This design was run with a modified .lib file in place of the original IHP SG13G2 PDK's. Gate delays, capacitances and power were changed (see the excerpt below), so these are not the results of the original IHP SG13G2. The PDK's .lef, .gds and wire RC files are unchanged.

<file path="config.mk">
export PLATFORM = ihp-sg13g2
export DESIGN_NAME = logic_gate_pipe_flat
export DESIGN_NICKNAME = d
export VERILOG_FILES = /design/src/rtl/logic_gate_pipe_if.sv /design/src/rtl/logic_gate_pipe.sv /design/src/flat_wrapper.sv
export SDC_FILE = /design/constraint.sdc
export NUM_CORES = 1
export LEC_CHECK = 0
export BUFFER_PORTS_ARGS = -buffer_cell sg13g2_buf_1
export CELL_PAD_IN_SITES_DETAIL_PLACEMENT = 1
export CELL_PAD_IN_SITES_GLOBAL_PLACEMENT = 1
export CORE_MARGIN = 35
export CORE_UTILIZATION = 44
export DETAILED_ROUTE_END_ITERATION = 10
export LIB_FILES = /design/modified/sg13g2_stdcell_typ_1p20V_25C.lib
export PLACE_DENSITY = 0.81
export REMOVE_ABC_BUFFERS = 1
export SETUP_SLACK_MARGIN = 0.5
export SYNTH_ARGS = -nofsm -noshare
export SYNTH_HDL_FRONTEND = slang
export SYNTH_SLANG_ARGS = --single-unit
</file>
<file path="constraint.sdc">
create_clock -name clk -period 1.3 [get_ports clk]
set_input_delay 0 -clock clk [delete_from_list [all_inputs] [get_ports clk]]
set_output_delay 0 -clock clk [all_outputs]
set_load 0.02 [all_outputs]
</file>
<file path="src/rtl/logic_gate_pipe_if.sv">
// Handshake bundle for logic_gate_pipe: operand/op input channel and result output channel.
interface logic_gate_pipe_if #(
    parameter int WIDTH = 8
);
    logic             in_valid;
    logic             in_ready;
    logic [WIDTH-1:0] in_a;
    logic [WIDTH-1:0] in_b;
    logic [2:0]       in_op;
    logic             out_valid;
    logic             out_ready;
    logic [WIDTH-1:0] out_y;
    logic [2:0]       out_op;

    modport master (
        output in_valid, in_a, in_b, in_op, out_ready,
        input  in_ready, out_valid, out_y, out_op
    );

    modport slave (
        input  in_valid, in_a, in_b, in_op, out_ready,
        output in_ready, out_valid, out_y, out_op
    );
endinterface

</file>
<file path="src/rtl/logic_gate_pipe.sv">
// Bitwise gate unit (8 selectable ops) feeding a DEPTH-entry result FIFO, with a
// saturating count of delivered results.
module logic_gate_pipe #(
    parameter int WIDTH = 8,
    parameter int DEPTH = 2,
    parameter int CNT_W = 16
) (
    input  logic                    clk,
    input  logic                    rst,
    logic_gate_pipe_if.slave        bus,
    input  logic                    clear_count,
    output logic [CNT_W-1:0]        xfer_count
);
    localparam int AW = $clog2(DEPTH);

    localparam logic [2:0] OP_NOT  = 3'd0;
    localparam logic [2:0] OP_BUF  = 3'd1;
    localparam logic [2:0] OP_AND  = 3'd2;
    localparam logic [2:0] OP_OR   = 3'd3;
    localparam logic [2:0] OP_NAND = 3'd4;
    localparam logic [2:0] OP_NOR  = 3'd5;
    localparam logic [2:0] OP_XOR  = 3'd6;
    localparam logic [2:0] OP_XNOR = 3'd7;

    localparam logic [AW-1:0]  PTR_ONE  = AW'(1);
    localparam logic [AW:0]    OCC_ONE  = (AW + 1)'(1);
    localparam logic [AW:0]    OCC_FULL = (AW + 1)'(DEPTH);
    localparam logic [CNT_W-1:0] CNT_ONE = CNT_W'(1);

    function automatic logic [WIDTH-1:0] gate_eval(
        input logic [WIDTH-1:0] a,
        input logic [WIDTH-1:0] b,
        input logic [2:0]       op
    );
        logic [WIDTH-1:0] r;
        r = '0;
        case (op)
            OP_NOT:  r = ~a;
            OP_BUF:  r = a;
            OP_AND:  r = a & b;
            OP_OR:   r = a | b;
            OP_NAND: r = ~(a & b);
            OP_NOR:  r = ~(a | b);
            OP_XOR:  r = a ^ b;
            OP_XNOR: r = ~(a ^ b);
            default: r = '0;
        endcase
        return r;
    endfunction

    function automatic logic [CNT_W-1:0] sat_inc(input logic [CNT_W-1:0] c);
        return (&c) ? c : c + CNT_ONE;
    endfunction

    logic [WIDTH-1:0] y_mem  [DEPTH];
    logic [2:0]       op_mem [DEPTH];
    logic [AW-1:0]    wr_ptr;
    logic [AW-1:0]    rd_ptr;
    logic [AW:0]      occ;
    logic             push;
    logic             pop;
    logic [WIDTH-1:0] res_p0;

    // Stage p0: combinational gate evaluation on the accepted operands
    assign res_p0 = gate_eval(bus.in_a, bus.in_b, bus.in_op);

    // in_ready depends only on occupancy, so a same-cycle pop never opens a full FIFO
    assign bus.in_ready  = !rst && (occ < OCC_FULL);
    assign bus.out_valid = (occ != '0);
    assign push          = bus.in_valid && bus.in_ready;
    assign pop           = bus.out_valid && bus.out_ready;

    // Stage p1: FIFO storage; data words carry no reset and are only written on accept
    always_ff @(posedge clk) begin
        if (push) begin
            y_mem[wr_ptr]  <= res_p0;
            op_mem[wr_ptr] <= bus.in_op;
        end
    end

    always_ff @(posedge clk) begin
        if (rst) begin
            wr_ptr <= '0;
            rd_ptr <= '0;
            occ    <= '0;
        end else begin
            if (push) begin
                wr_ptr <= wr_ptr + PTR_ONE;
            end
            if (pop) begin
                rd_ptr <= rd_ptr + PTR_ONE;
            end
            case ({push, pop})
                2'b10:   occ <= occ + OCC_ONE;
                2'b01:   occ <= occ - OCC_ONE;
                default: occ <= occ;
            endcase
        end
    end

    // Head is gated by valid so stale or uninitialised words never reach the outputs
    assign bus.out_y  = bus.out_valid ? y_mem[rd_ptr]  : '0;
    assign bus.out_op = bus.out_valid ? op_mem[rd_ptr] : 3'd0;

    always_ff @(posedge clk) begin
        if (rst || clear_count) begin
            xfer_count <= '0;
        end else if (pop) begin
            xfer_count <= sat_inc(xfer_count);
        end
    end
endmodule

</file>
<file path="src/flat_wrapper.sv">
// flat-port wrapper written by rule: the top's interface ports become plain ports
module logic_gate_pipe_flat 
#(
    parameter int WIDTH = 8,
    parameter int DEPTH = 2,
    parameter int CNT_W = 16
)
  (clk, rst, clear_count, xfer_count, bus_in_valid, bus_in_a, bus_in_b, bus_in_op, bus_out_ready, bus_in_ready, bus_out_valid, bus_out_y, bus_out_op);
  logic_gate_pipe_if #(.WIDTH(WIDTH)) bus_i ();
  input  logic clk;
  input  logic rst;
  input  logic clear_count;
  output logic [CNT_W-1:0] xfer_count;
  input wire logic [$bits(bus_i.in_valid)-1:0] bus_in_valid;
  input wire logic [$bits(bus_i.in_a)-1:0] bus_in_a;
  input wire logic [$bits(bus_i.in_b)-1:0] bus_in_b;
  input wire logic [$bits(bus_i.in_op)-1:0] bus_in_op;
  input wire logic [$bits(bus_i.out_ready)-1:0] bus_out_ready;
  output wire logic [$bits(bus_i.in_ready)-1:0] bus_in_ready;
  output wire logic [$bits(bus_i.out_valid)-1:0] bus_out_valid;
  output wire logic [$bits(bus_i.out_y)-1:0] bus_out_y;
  output wire logic [$bits(bus_i.out_op)-1:0] bus_out_op;
  assign bus_i.in_valid = bus_in_valid;
  assign bus_i.in_a = bus_in_a;
  assign bus_i.in_b = bus_in_b;
  assign bus_i.in_op = bus_in_op;
  assign bus_i.out_ready = bus_out_ready;
  assign bus_in_ready = bus_i.in_ready;
  assign bus_out_valid = bus_i.out_valid;
  assign bus_out_y = bus_i.out_y;
  assign bus_out_op = bus_i.out_op;
  logic_gate_pipe #(.WIDTH(WIDTH), .DEPTH(DEPTH), .CNT_W(CNT_W)) u_core (.clk(clk), .rst(rst), .bus(bus_i), .clear_count(clear_count), .xfer_count(xfer_count));
endmodule
</file>
<file path="ihp-sg13g2_excerpts/config.mk">
# Some lines of ihp-sg13g2/config.mk
# The design's config.mk overrides what is set with ?=.
export DONT_USE_CELLS += \
sg13g2_lgcp_1 \
sg13g2_sighold \
sg13g2_slgcp_1 \
sg13g2_dfrbp_2
export IO_PLACER_V ?= Metal2
export IO_PLACER_H ?= Metal3
export MIN_ROUTING_LAYER    ?= Metal2
export MAX_ROUTING_LAYER    ?= Metal5
</file>
<file path="ihp-sg13g2_excerpts/tech.lef">
# Some lines of ihp-sg13g2/lef/sg13g2_tech.lef
LAYER Metal2
  TYPE ROUTING ;
  DIRECTION VERTICAL ;
  PITCH 0.48 ;
  WIDTH 0.20 ;
END Metal2
LAYER Metal3
  TYPE ROUTING ;
  DIRECTION HORIZONTAL ;
  PITCH 0.42 ;
  WIDTH 0.20 ;
END Metal3
LAYER Metal4
  TYPE ROUTING ;
  DIRECTION VERTICAL ;
  PITCH 0.48 ;
  WIDTH 0.20 ;
END Metal4
LAYER Metal5
  TYPE ROUTING ;
  DIRECTION HORIZONTAL ;
  PITCH 0.42 ;
  WIDTH 0.20 ;
END Metal5
# Some lines of ihp-sg13g2/lef/sg13g2_stdcell.lef
SITE CoreSite
  CLASS CORE ;
  SIZE 0.48 BY 3.78 ;
END CoreSite
</file>
<file path="ihp-sg13g2_excerpts/setRC.tcl">
# Some lines of ihp-sg13g2/setRC.tcl
# kohm/um and pF/um, for estimates until the routed wires are extracted.
set_layer_rc -layer Metal2 -resistance 2.53519E-03 -capacitance 1.69121E-04
set_layer_rc -layer Metal3 -resistance 1.54329E-03 -capacitance 1.82832E-04
set_layer_rc -layer Metal4 -resistance 6.31424E-04 -capacitance 1.66454E-04
set_layer_rc -layer Metal5 -resistance 6.84051E-04 -capacitance 8.57431E-05
set_wire_rc -signal -resistance 2.07259E-03 -capacitance 1.73072E-04
set_wire_rc -clock -resistance 2.48603E-03 -capacitance 1.44812E-04
</file>
<file path="ihp-sg13g2_excerpts/modified/cells.lib">
/* Modified .lib (not the original IHP SG13G2 values) */
/* An excerpt, not the whole library; the values are the modified ones that the flow read. Cells:
   for some kinds of gate, the type with the most instances after synthesis. Some cells of the worst
   setup path after synthesis are included. Delay tables are given for some arcs of that path, cut
   to the rows and columns near its slews and loads. Where several tables fit an arc's edges, the
   slowest sets its delay; tables that set no delay on this path are left out. Further tables are
   examples, with their first few index points only. Other cells, attributes and tables are omitted.
   */
/* /design/modified/sg13g2_stdcell_typ_1p20V_25C.lib (modified) */
library (sg13g2_stdcell_typ_1p20V_25C) {
  delay_model : table_lookup;
  capacitive_load_unit (1,pf);
  leakage_power_unit : "1pW";
  time_unit : "1ns";
  voltage_unit : "1V";
  nom_voltage : 1.2;
  power_lut_template (POWER_7x7ds1) {
    variable_1 : input_transition_time;
    variable_2 : total_output_net_capacitance;
  }
  lu_table_template (TIMING_DELAY_7x7ds1) {
    variable_1 : input_net_transition;
    variable_2 : total_output_net_capacitance;
  }
  power_lut_template (passive_POWER_7x1ds1) {
    variable_1 : input_transition_time;
  }
  cell (sg13g2_a21oi_1) {
    area : 9.072;
    cell_leakage_power : 145.386;
    pin (Y) {
      direction : "output";
      function : "!((A1*A2)+B1)";
      timing () {
        related_pin : "A1";
        timing_sense : negative_unate;
        timing_type : combinational;
        cell_rise (TIMING_DELAY_7x7ds1) {
          index_1 ("0.0186, 0.0966");
          index_2 ("0.001, 0.0234, 0.039");
          values ( \
            "0.0637979, 0.243036, 0.365481", \
            "0.098801, 0.28718, 0.410202" \
          );
        }
      }
      internal_power () {
        related_pin : "B1";
        rise_power (POWER_7x7ds1) {
          index_1 ("0.0186, 0.0966");
          index_2 ("0.001, 0.0234");
          values ( \
            "0.00169768, 0.0020364", \
            "0.00165268, 0.00184801" \
          );
        }
      }
    }
    pin (A1) {
      direction : "input";
      capacitance : 0.00313448;
      rise_capacitance : 0.00310536;
      fall_capacitance : 0.0031636;
    }
    pin (A2) {
      direction : "input";
      capacitance : 0.00317147;
      rise_capacitance : 0.00321965;
      fall_capacitance : 0.00312329;
    }
    pin (B1) {
      direction : "input";
      capacitance : 0.00299342;
      rise_capacitance : 0.00306675;
      fall_capacitance : 0.0029201;
    }
  }
  cell (sg13g2_and2_1) {
    area : 9.072;
    cell_leakage_power : 134.858;
    pin (X) {
      direction : "output";
      function : "(A*B)";
      timing () {
        related_pin : "A";
        timing_sense : positive_unate;
        timing_type : combinational;
        cell_rise (TIMING_DELAY_7x7ds1) {
          index_1 ("0.0186, 0.0966");
          index_2 ("0.001, 0.0234");
          values ( \
            "0.0543639, 0.110767", \
            "0.0807595, 0.137961" \
          );
        }
      }
    }
    pin (A) {
      direction : "input";
      capacitance : 0.00358501;
      rise_capacitance : 0.00358756;
      fall_capacitance : 0.00358244;
    }
    pin (B) {
      direction : "input";
      capacitance : 0.00357593;
      rise_capacitance : 0.00365119;
      fall_capacitance : 0.00350066;
    }
  }
  cell (sg13g2_buf_1) {
    area : 7.2576;
    cell_leakage_power : 188.642;
    pin (X) {
      direction : "output";
      function : "A";
    }
    pin (A) {
      direction : "input";
      capacitance : 0.0028066;
      rise_capacitance : 0.00284299;
      fall_capacitance : 0.00277022;
    }
  }
  cell (sg13g2_buf_2) {
    area : 9.072;
    pin (X) {
      direction : "output";
      function : "A";
      timing () {
        related_pin : "A";
        timing_sense : positive_unate;
        timing_type : combinational;
        cell_fall (TIMING_DELAY_7x7ds1) {
          index_1 ("0.0186, 0.0966");
          index_2 ("0.001, 0.0468, 0.078");
          values ( \
            "0.0470067, 0.0943774, 0.121434", \
            "0.0749431, 0.123315, 0.150436" \
          );
        }
      }
    }
    pin (A) {
      direction : "input";
      capacitance : 0.00324788;
      rise_capacitance : 0.00330212;
      fall_capacitance : 0.00319364;
    }
  }
  cell (sg13g2_dfrbpq_1) {
    area : 48.9888;
    cell_leakage_power : 423.728;
    pin (Q) {
      direction : "output";
      function : "IQ";
      timing () {
        related_pin : "CLK";
        timing_sense : non_unate;
        timing_type : rising_edge;
        cell_rise (TIMING_DELAY_7x7ds1) {
          index_1 ("0.0186, 0.0966, 0.174");
          index_2 ("0.039, 0.0648");
          values ( \
            "0.241034, 0.306435", \
            "0.275852, 0.340928", \
            "0.299091, 0.364157" \
          );
        }
      }
    }
    pin (CLK) {
      direction : "input";
      capacitance : 0.00407143;
      rise_capacitance : 0.00436494;
      fall_capacitance : 0.00372899;
      internal_power () {
        rise_power (passive_POWER_7x1ds1) {
          index_1 ("0.0186, 0.0966, 0.174");
          values ( \
            "0.0122619, 0.0118332, 0.0118625" \
          );
        }
      }
    }
    pin (D) {
      direction : "input";
      capacitance : 0.00208684;
      rise_capacitance : 0.00207201;
      fall_capacitance : 0.00210169;
    }
    pin (RESET_B) {
      direction : "input";
      capacitance : 0.00747739;
      rise_capacitance : 0.00749199;
      fall_capacitance : 0.00746522;
    }
    ff (IQ,IQN) {
      clear : "RESET_B'";
      clocked_on : "CLK";
      next_state : "D";
    }
  }
  cell (sg13g2_inv_1) {
    area : 5.4432;
    cell_leakage_power : 75.6038;
    pin (Y) {
      direction : "output";
      function : "!(A)";
      timing () {
        related_pin : "A";
        timing_sense : negative_unate;
        timing_type : combinational;
        cell_rise (TIMING_DELAY_7x7ds1) {
          index_1 ("0.0186, 0.0966");
          index_2 ("0.001, 0.0234");
          values ( \
            "0.0166574, 0.0687665", \
            "0.0322651, 0.103177" \
          );
        }
      }
    }
    pin (A) {
      direction : "input";
      capacitance : 0.0041578;
      rise_capacitance : 0.00423284;
      fall_capacitance : 0.00408278;
    }
  }
  cell (sg13g2_mux2_1) {
    area : 18.144;
    cell_leakage_power : 337.484;
    pin (X) {
      direction : "output";
      function : "(!S*A0)+(S*A1)";
      timing () {
        related_pin : "S";
        timing_sense : negative_unate;
        timing_type : combinational;
        when : "(A0 * !A1)";
        cell_fall (TIMING_DELAY_7x7ds1) {
          index_1 ("0.0186, 0.0966, 0.174");
          index_2 ("0.001, 0.0234, 0.039");
          values ( \
            "0.144151, 0.212871, 0.250443", \
            "0.178872, 0.247517, 0.285216", \
            "0.200997, 0.269519, 0.307373" \
          );
        }
      }
      internal_power () {
        related_pin : "S";
        rise_power (POWER_7x7ds1) {
          index_1 ("0.0186, 0.0966, 0.174");
          index_2 ("0.001, 0.0234, 0.039");
          values ( \
            "0.0100752, 0.0104977, 0.0105282", \
            "0.00997383, 0.0103749, 0.0104397", \
            "0.0099392, 0.0102617, 0.01033" \
          );
        }
      }
    }
    pin (A0) {
      direction : "input";
      capacitance : 0.00275274;
      rise_capacitance : 0.00279478;
      fall_capacitance : 0.0027107;
    }
    pin (A1) {
      direction : "input";
      capacitance : 0.00285576;
      rise_capacitance : 0.00289763;
      fall_capacitance : 0.0028139;
    }
    pin (S) {
      direction : "input";
      capacitance : 0.00499981;
      rise_capacitance : 0.00504562;
      fall_capacitance : 0.00495399;
    }
  }
  cell (sg13g2_nand2_1) {
    area : 7.2576;
    cell_leakage_power : 105.619;
    pin (Y) {
      direction : "output";
      function : "!(A*B)";
    }
    pin (A) {
      direction : "input";
      capacitance : 0.00314566;
      rise_capacitance : 0.00319113;
      fall_capacitance : 0.0031002;
    }
    pin (B) {
      direction : "input";
      capacitance : 0.00324615;
      rise_capacitance : 0.00337467;
      fall_capacitance : 0.00311762;
    }
  }
  cell (sg13g2_nand4_1) {
    area : 10.8864;
    pin (Y) {
      direction : "output";
      function : "!(A*B*C*D)";
      timing () {
        related_pin : "B";
        timing_sense : negative_unate;
        timing_type : combinational;
        cell_fall (TIMING_DELAY_7x7ds1) {
          index_1 ("0.0966, 0.174, 0.3294");
          index_2 ("0.001, 0.0234, 0.039");
          values ( \
            "0.127207, 0.368405, 0.529448", \
            "0.151352, 0.408189, 0.570417", \
            "0.18624, 0.480545, 0.649544" \
          );
        }
      }
      timing () {
        related_pin : "D";
        timing_sense : negative_unate;
        timing_type : combinational;
        cell_rise (TIMING_DELAY_7x7ds1) {
          index_1 ("0.0186, 0.0966, 0.174");
          index_2 ("0.001, 0.0234");
          values ( \
            "0.0447716, 0.131152", \
            "0.0885278, 0.188584", \
            "0.114698, 0.236332" \
          );
        }
      }
    }
    pin (A) {
      direction : "input";
      capacitance : 0.00312942;
      rise_capacitance : 0.00316369;
      fall_capacitance : 0.00309514;
    }
    pin (B) {
      direction : "input";
      capacitance : 0.00328127;
      rise_capacitance : 0.00338661;
      fall_capacitance : 0.00317592;
    }
    pin (C) {
      direction : "input";
      capacitance : 0.00330169;
      rise_capacitance : 0.00342088;
      fall_capacitance : 0.00318249;
    }
    pin (D) {
      direction : "input";
      capacitance : 0.00326928;
      rise_capacitance : 0.00340218;
      fall_capacitance : 0.00313639;
    }
  }
  cell (sg13g2_nor2_1) {
    area : 7.2576;
    cell_leakage_power : 76.2896;
    pin (Y) {
      direction : "output";
      function : "!(A+B)";
      timing () {
        related_pin : "A";
        timing_sense : negative_unate;
        timing_type : combinational;
        cell_rise (TIMING_DELAY_7x7ds1) {
          index_1 ("0.0186, 0.0966, 0.174");
          index_2 ("0.001, 0.0234, 0.039");
          values ( \
            "0.0348168, 0.143521, 0.218038", \
            "0.0544568, 0.169353, 0.24412", \
            "0.0651284, 0.191893, 0.267614" \
          );
        }
      }
    }
    pin (A) {
      direction : "input";
      capacitance : 0.00453061;
      rise_capacitance : 0.00448815;
      fall_capacitance : 0.00457308;
    }
    pin (B) {
      direction : "input";
      capacitance : 0.0043494;
      rise_capacitance : 0.00445923;
      fall_capacitance : 0.00423956;
    }
  }
  cell (sg13g2_o21ai_1) {
    area : 9.072;
    cell_leakage_power : 119.042;
    pin (Y) {
      direction : "output";
      function : "!((A1+A2)*B1)";
      timing () {
        related_pin : "A1";
        timing_sense : negative_unate;
        timing_type : combinational;
        cell_rise (TIMING_DELAY_7x7ds1) {
          index_1 ("0.0186, 0.0966, 0.174");
          index_2 ("0.001, 0.0234");
          values ( \
            "0.0621626, 0.207973", \
            "0.0886739, 0.23811", \
            "0.105912, 0.263901" \
          );
        }
      }
    }
    pin (A1) {
      direction : "input";
      capacitance : 0.00509104;
      rise_capacitance : 0.00523091;
      fall_capacitance : 0.00495117;
    }
    pin (A2) {
      direction : "input";
      capacitance : 0.00504431;
      rise_capacitance : 0.00532659;
      fall_capacitance : 0.00476203;
    }
    pin (B1) {
      direction : "input";
      capacitance : 0.00484654;
      rise_capacitance : 0.00498243;
      fall_capacitance : 0.00471066;
    }
  }
  cell (sg13g2_or2_1) {
    area : 9.072;
    pin (X) {
      direction : "output";
      function : "(A+B)";
      timing () {
        related_pin : "A";
        timing_sense : positive_unate;
        timing_type : combinational;
        cell_fall (TIMING_DELAY_7x7ds1) {
          index_1 ("0.3294, 0.6408");
          index_2 ("0.001, 0.0234, 0.039");
          values ( \
            "0.146485, 0.206469, 0.237818", \
            "0.181311, 0.247358, 0.279469" \
          );
        }
      }
    }
    pin (A) {
      direction : "input";
      capacitance : 0.00271563;
      rise_capacitance : 0.00270523;
      fall_capacitance : 0.00272601;
    }
    pin (B) {
      direction : "input";
      capacitance : 0.00252683;
      rise_capacitance : 0.00258386;
      fall_capacitance : 0.0024698;
    }
  }
  cell (sg13g2_or3_1) {
    area : 12.7008;
    cell_leakage_power : 203.611;
    pin (X) {
      direction : "output";
      function : "(A+B+C)";
    }
    pin (A) {
      direction : "input";
      capacitance : 0.00285365;
      rise_capacitance : 0.00286529;
      fall_capacitance : 0.00284203;
    }
    pin (B) {
      direction : "input";
      capacitance : 0.00278039;
      rise_capacitance : 0.00282082;
      fall_capacitance : 0.00273997;
    }
    pin (C) {
      direction : "input";
      capacitance : 0.00264339;
      rise_capacitance : 0.00274933;
      fall_capacitance : 0.00253746;
    }
  }
  cell (sg13g2_tiehi) {
    area : 7.2576;
    cell_leakage_power : 58.6468;
    pin (L_HI) {
      direction : "output";
      function : "1";
    }
  }
  cell (sg13g2_xor2_1) {
    area : 14.5152;
    cell_leakage_power : 227.325;
    pin (X) {
      direction : "output";
      function : "(A^B)";
      timing () {
        related_pin : "A";
        timing_sense : non_unate;
        timing_type : combinational;
        cell_rise (TIMING_DELAY_7x7ds1) {
          index_1 ("0.0186, 0.0966");
          index_2 ("0.001, 0.0234");
          values ( \
            "0.0616625, 0.2002", \
            "0.0917066, 0.234955" \
          );
        }
      }
    }
    pin (A) {
      direction : "input";
      capacitance : 0.00591763;
      rise_capacitance : 0.00598806;
      fall_capacitance : 0.00584719;
    }
    pin (B) {
      direction : "input";
      capacitance : 0.00528968;
      rise_capacitance : 0.00537327;
      fall_capacitance : 0.00520608;
    }
  }
}
</file>
Results with the modified .lib:
# ---- Cells and area after synthesis, for the excerpt's cell types
# cell_type n area_um2
set synth_cells_by_type {}
lappend synth_cells_by_type {dfrbpq_1 43 2106.5}
lappend synth_cells_by_type {nor2_1 43 312.1}
lappend synth_cells_by_type {a21oi_1 40 362.9}
lappend synth_cells_by_type {nand2_1 32 232.2}
lappend synth_cells_by_type {o21ai_1 22 199.6}
lappend synth_cells_by_type {mux2_1 19 344.7}
lappend synth_cells_by_type {buf_1 14 101.6}
lappend synth_cells_by_type {inv_1 10 54.4}
lappend synth_cells_by_type {xor2_1 9 130.6}
lappend synth_cells_by_type {or3_1 8 101.6}
lappend synth_cells_by_type {nand4_1 7 76.2}
lappend synth_cells_by_type {and2_1 6 54.4}
lappend synth_cells_by_type {buf_2 5 45.4}
lappend synth_cells_by_type {or2_1 2 18.1}
lappend synth_cells_by_type {tiehi 1 7.3}
lappend synth_cells_by_type {{other types (14)} 71 754.8}
lappend synth_cells_by_type {{all cells} 332 4902.5}

# ---- Worst setup path after synthesis, arc by arc
# No wires, ideal clock.
dict set report synth_launch {
  path_type {flip-flop to flip-flop}
  launch_clk_at_ns 0.0000
}
# cell_type pins edge_in_out input_slew_ns fanout output_load_pF arc_delay_ns out_arrival_ns
set synth_arcs {}
lappend synth_arcs {dfrbpq_1 CLK->Q rise->rise 0.0000 7 0.0410 0.2378 0.2378}
lappend synth_arcs {nand4_1 B->Y rise->fall 0.1579 5 0.0206 0.3686 0.6064}
lappend synth_arcs {or2_1 A->X fall->fall 0.3433 1 0.0032 0.1539 0.7603}
lappend synth_arcs {buf_2 A->X fall->fall 0.0329 6 0.0190 0.0708 0.8311}
lappend synth_arcs {nand4_1 D->Y fall->rise 0.0324 1 0.0050 0.0686 0.8996}
lappend synth_arcs {mux2_1 S->X rise->fall 0.0744 1 0.0021 0.1724 1.0720}
dict set report synth_path_end {
  arrival_time_ns 1.0720
  required_time_ns 1.1882
  setup_slack_ns 0.1162
}

Results with the modified .lib:
==> results.cfg <==
[clock_network]
clock_path_buffers = 2
clock_sinks = 43
cts_inserted_buffers = 9
clk_latency_ps = 190
cts_tree = done
cts.clk_slew.worst_paths_ps = 50
clock_tree.root_cell = buf_4
cts_max_level = 3

[final_layout]
layout-drive-gt1-share_pct = 33.3
fin_cells = 532
fin_nets = 553
antenna_cells = 0
syn_to_final_growth_pct = 54.9
fin_util_pct = 70.8

[timing]
worst_slew_pin_slew_ps = 423
final_hold_viol_count = 0
max_freq_ghz = 0.790
period_needed_ps = 1270
finalCritPeriodShare_pct = 97.3
finalSetupViolCount = 0
slew_headroom_pct = 83.1
setup_tns_ps = 0
slew_violations = 0
drv_fanout = 0
rsz0062_at_grt = true
finClkSkew_ps = 5.39
whs_ps = 116

[route]
metal3_length_mm = 7.36
vias_per_cell = 6.54
drc_errors = 0
vias = 3478
first_iter_violations = 385
top_layer = Metal5
first_pass_iters = 4
routedWlPerCell_um = 37.0
wirelength_mm = 19.7
wl_metal2_mm = 10.6
wl_metal4_mm = 1.74
ant_nets = 0

[min_path]
hp-class = in -> reg
hold_start = clear_count
hold_path_depth = 4
hold_end = u_core.xfer_count[11]

[synthesis]
yosysTopAreaCell = dfrbpq_1
yosysSeqAreaShare_pct = 43.0
yosys_warnings = 1
synthTopCellsByCount = dfrbpq_1 (43), nor2_1 (43), a21oi_1 (40), nand2_1 (32)
syn-cell-area_um2 = 4900
ys_ff_latch = 43
avgSynthCellArea_um2 = 14.8
yosys_most_used_dff = dfrbpq_1
synth_cells = 332
yosys.area.top_type_share_pct = 43.0
synth_area_leaders = dfrbpq_1 (43%), a21oi_1 (7.4%), mux2_1 (7.0%), nor2_1 (6.4%), nand2_1 (4.7%)
synthDistinctLibCells = 29

[outcome]
outcome = completed

[floorplan]
die_h_um = 176
die_area_um2 = 30800
initial_core_util_pct = 45.7
core_um2 = 10700
fp.dieW_um = 176
ios = 53
num_rows = 27
num_tap_cells = 0

[placed_design]
place_hpwl_mm = 9.04
io_buffers = 52
routabilityCongestion = 0.515
placedCellCount = 439

[setup_path]
worstRegToRegCells = 5
arrival_ps = 1350
worstSetupStartpointType = flop
rr_startpoint = u_core.xfer_count[4]
worstPathRequired_ps = 1380
cp_max_fo = 3
r2r_end = u_core.xfer_count[13]
r2r_setup_slack_ps = 30
cp-end-kind = flop
path_class = reg -> reg

[global_routing]
antenna_found_initial = 0
grt_pass1_wl_mm = 24.0
grt_pass1_vias = 3192
grt_overflow_total = 0
grt_max_degree = 9
track_usage_pct = 6.90

[pwr]
p_leak_nw = 228
peakVddDrop_v = 0.00874
cellPowerDensity_nw_per_um2 = 524

[run]
drv_cap = 0
per-stage QoR:
stage	area [µm²]	setup WS, ps	power, W
2_1_floorplan	5050	-182	0.00270
3_3_place_gp	5690	103	0.00287
3_5_place_dp	5690	75.3	0.00290
4_1_cts	7070	258	0.00375
5_1_grt	7590	-40.9	0.00410
6_report	7590	34.8	0.00398
flip-flops by register name (all words and copies together), names as in the netlist, named ones only:
signal / count
u_core.xfer_count: 16
u_core.y_mem: 16
u_core.op_mem: 6
u_core.occ: 2
u_core.rd_ptr: 1
u_core.wr_ptr: 1
final cells by class:
cell class                 count  area (µm²)
fill                         731        3140
tie                           43         312
timing repair buffer         164        1980
multi-input combinational    258        2940
sequential                    43        2140
clock buffer                   9         131
clock inverter                 5        27.2
inverter                      10        59.9
repair_timing:
action                     CTS  global route
pin swaps                   52            23
gates cloned                 0             0
hold buffers                 0             0
setup buffers               57            22
gates resized for setup    131            47
setup endpoints to repair   53            54
metal layers:
metal | track usage [%] | vias up
Metal4 | 0.651 | 4
Metal1 | - | 1538
Metal3 | 9.05 | 204
Metal5 | 0 | -
Metal2 | 19.0 | 1732
critical path: stages (launching register included):
cell      delay [ps]
dfrbpq_2         180
nand4_1          210
buf_2            130
nor4_2           170
nand4_1          250
mux2_1           210
cells in the final DEF (no fill, tap or decap):
cell,netlist,layout
buf_1,14,88
tiehi,1,43
buf_2,5,38
a21oi_2,0,33
nand2_1,32,29
buf_8,0,29
dfrbpq_1,43,26
nor2_1,43,23
o21ai_1,22,22
nand2b_1,22,21
nor2_2,0,20
mux2_1,19,19
dfrbpq_2,0,17
inv_1,10,14
buf_4,1,12
nor2b_1,11,10
nor3_2,3,9
xor2_1,9,9
or3_1,8,8
a221oi_1,8,8
nand4_1,7,7
a21oi_1,40,7
nand3_1,6,6
and2_1,6,6
nor4_2,1,6
buf_16,0,6
nand2_2,0,3
nor3_1,9,3
or2_1,2,2
inv_4,0,1
nand2b_2,0,1
a21o_1,1,1
a22oi_1,1,1
nor2b_2,0,1
xnor2_1,1,1
or2_2,1,1
and4_1,1,1
logic make-up after synthesis:
logic type / synth area share, %
AO/OA/AOI/OAI: 14.3
XOR/XNOR: 2.96
flip-flops: 43.0
buffers and inverters: 4.40
AND/OR/NAND/NOR: 28.2
multiplexers: 7.03
other: 0.148
power breakdown:
group          internal [W]  switching, W
clock network      0.000229      0.000449
logic              0.000390      0.000499
registers           0.00228      0.000134
how the worst max path moves through the flow:
stage,start,endpoint,slack [ps],cells after the start
finish,u_core.xfer_count[4],u_core.xfer_count[13],30,5
global route,u_core.xfer_count[6],u_core.xfer_count[13],-40,5
CTS,u_core.xfer_count[4],u_core.xfer_count[13],260,5
detailed placement,u_core.xfer_count[2],u_core.xfer_count[13],80,5
global placement,u_core.xfer_count[8],u_core.xfer_count[0],100,5
floorplan,u_core.xfer_count[2],u_core.xfer_count[13],-180,4
No activity file was read; power rests on OpenSTA's default activity.
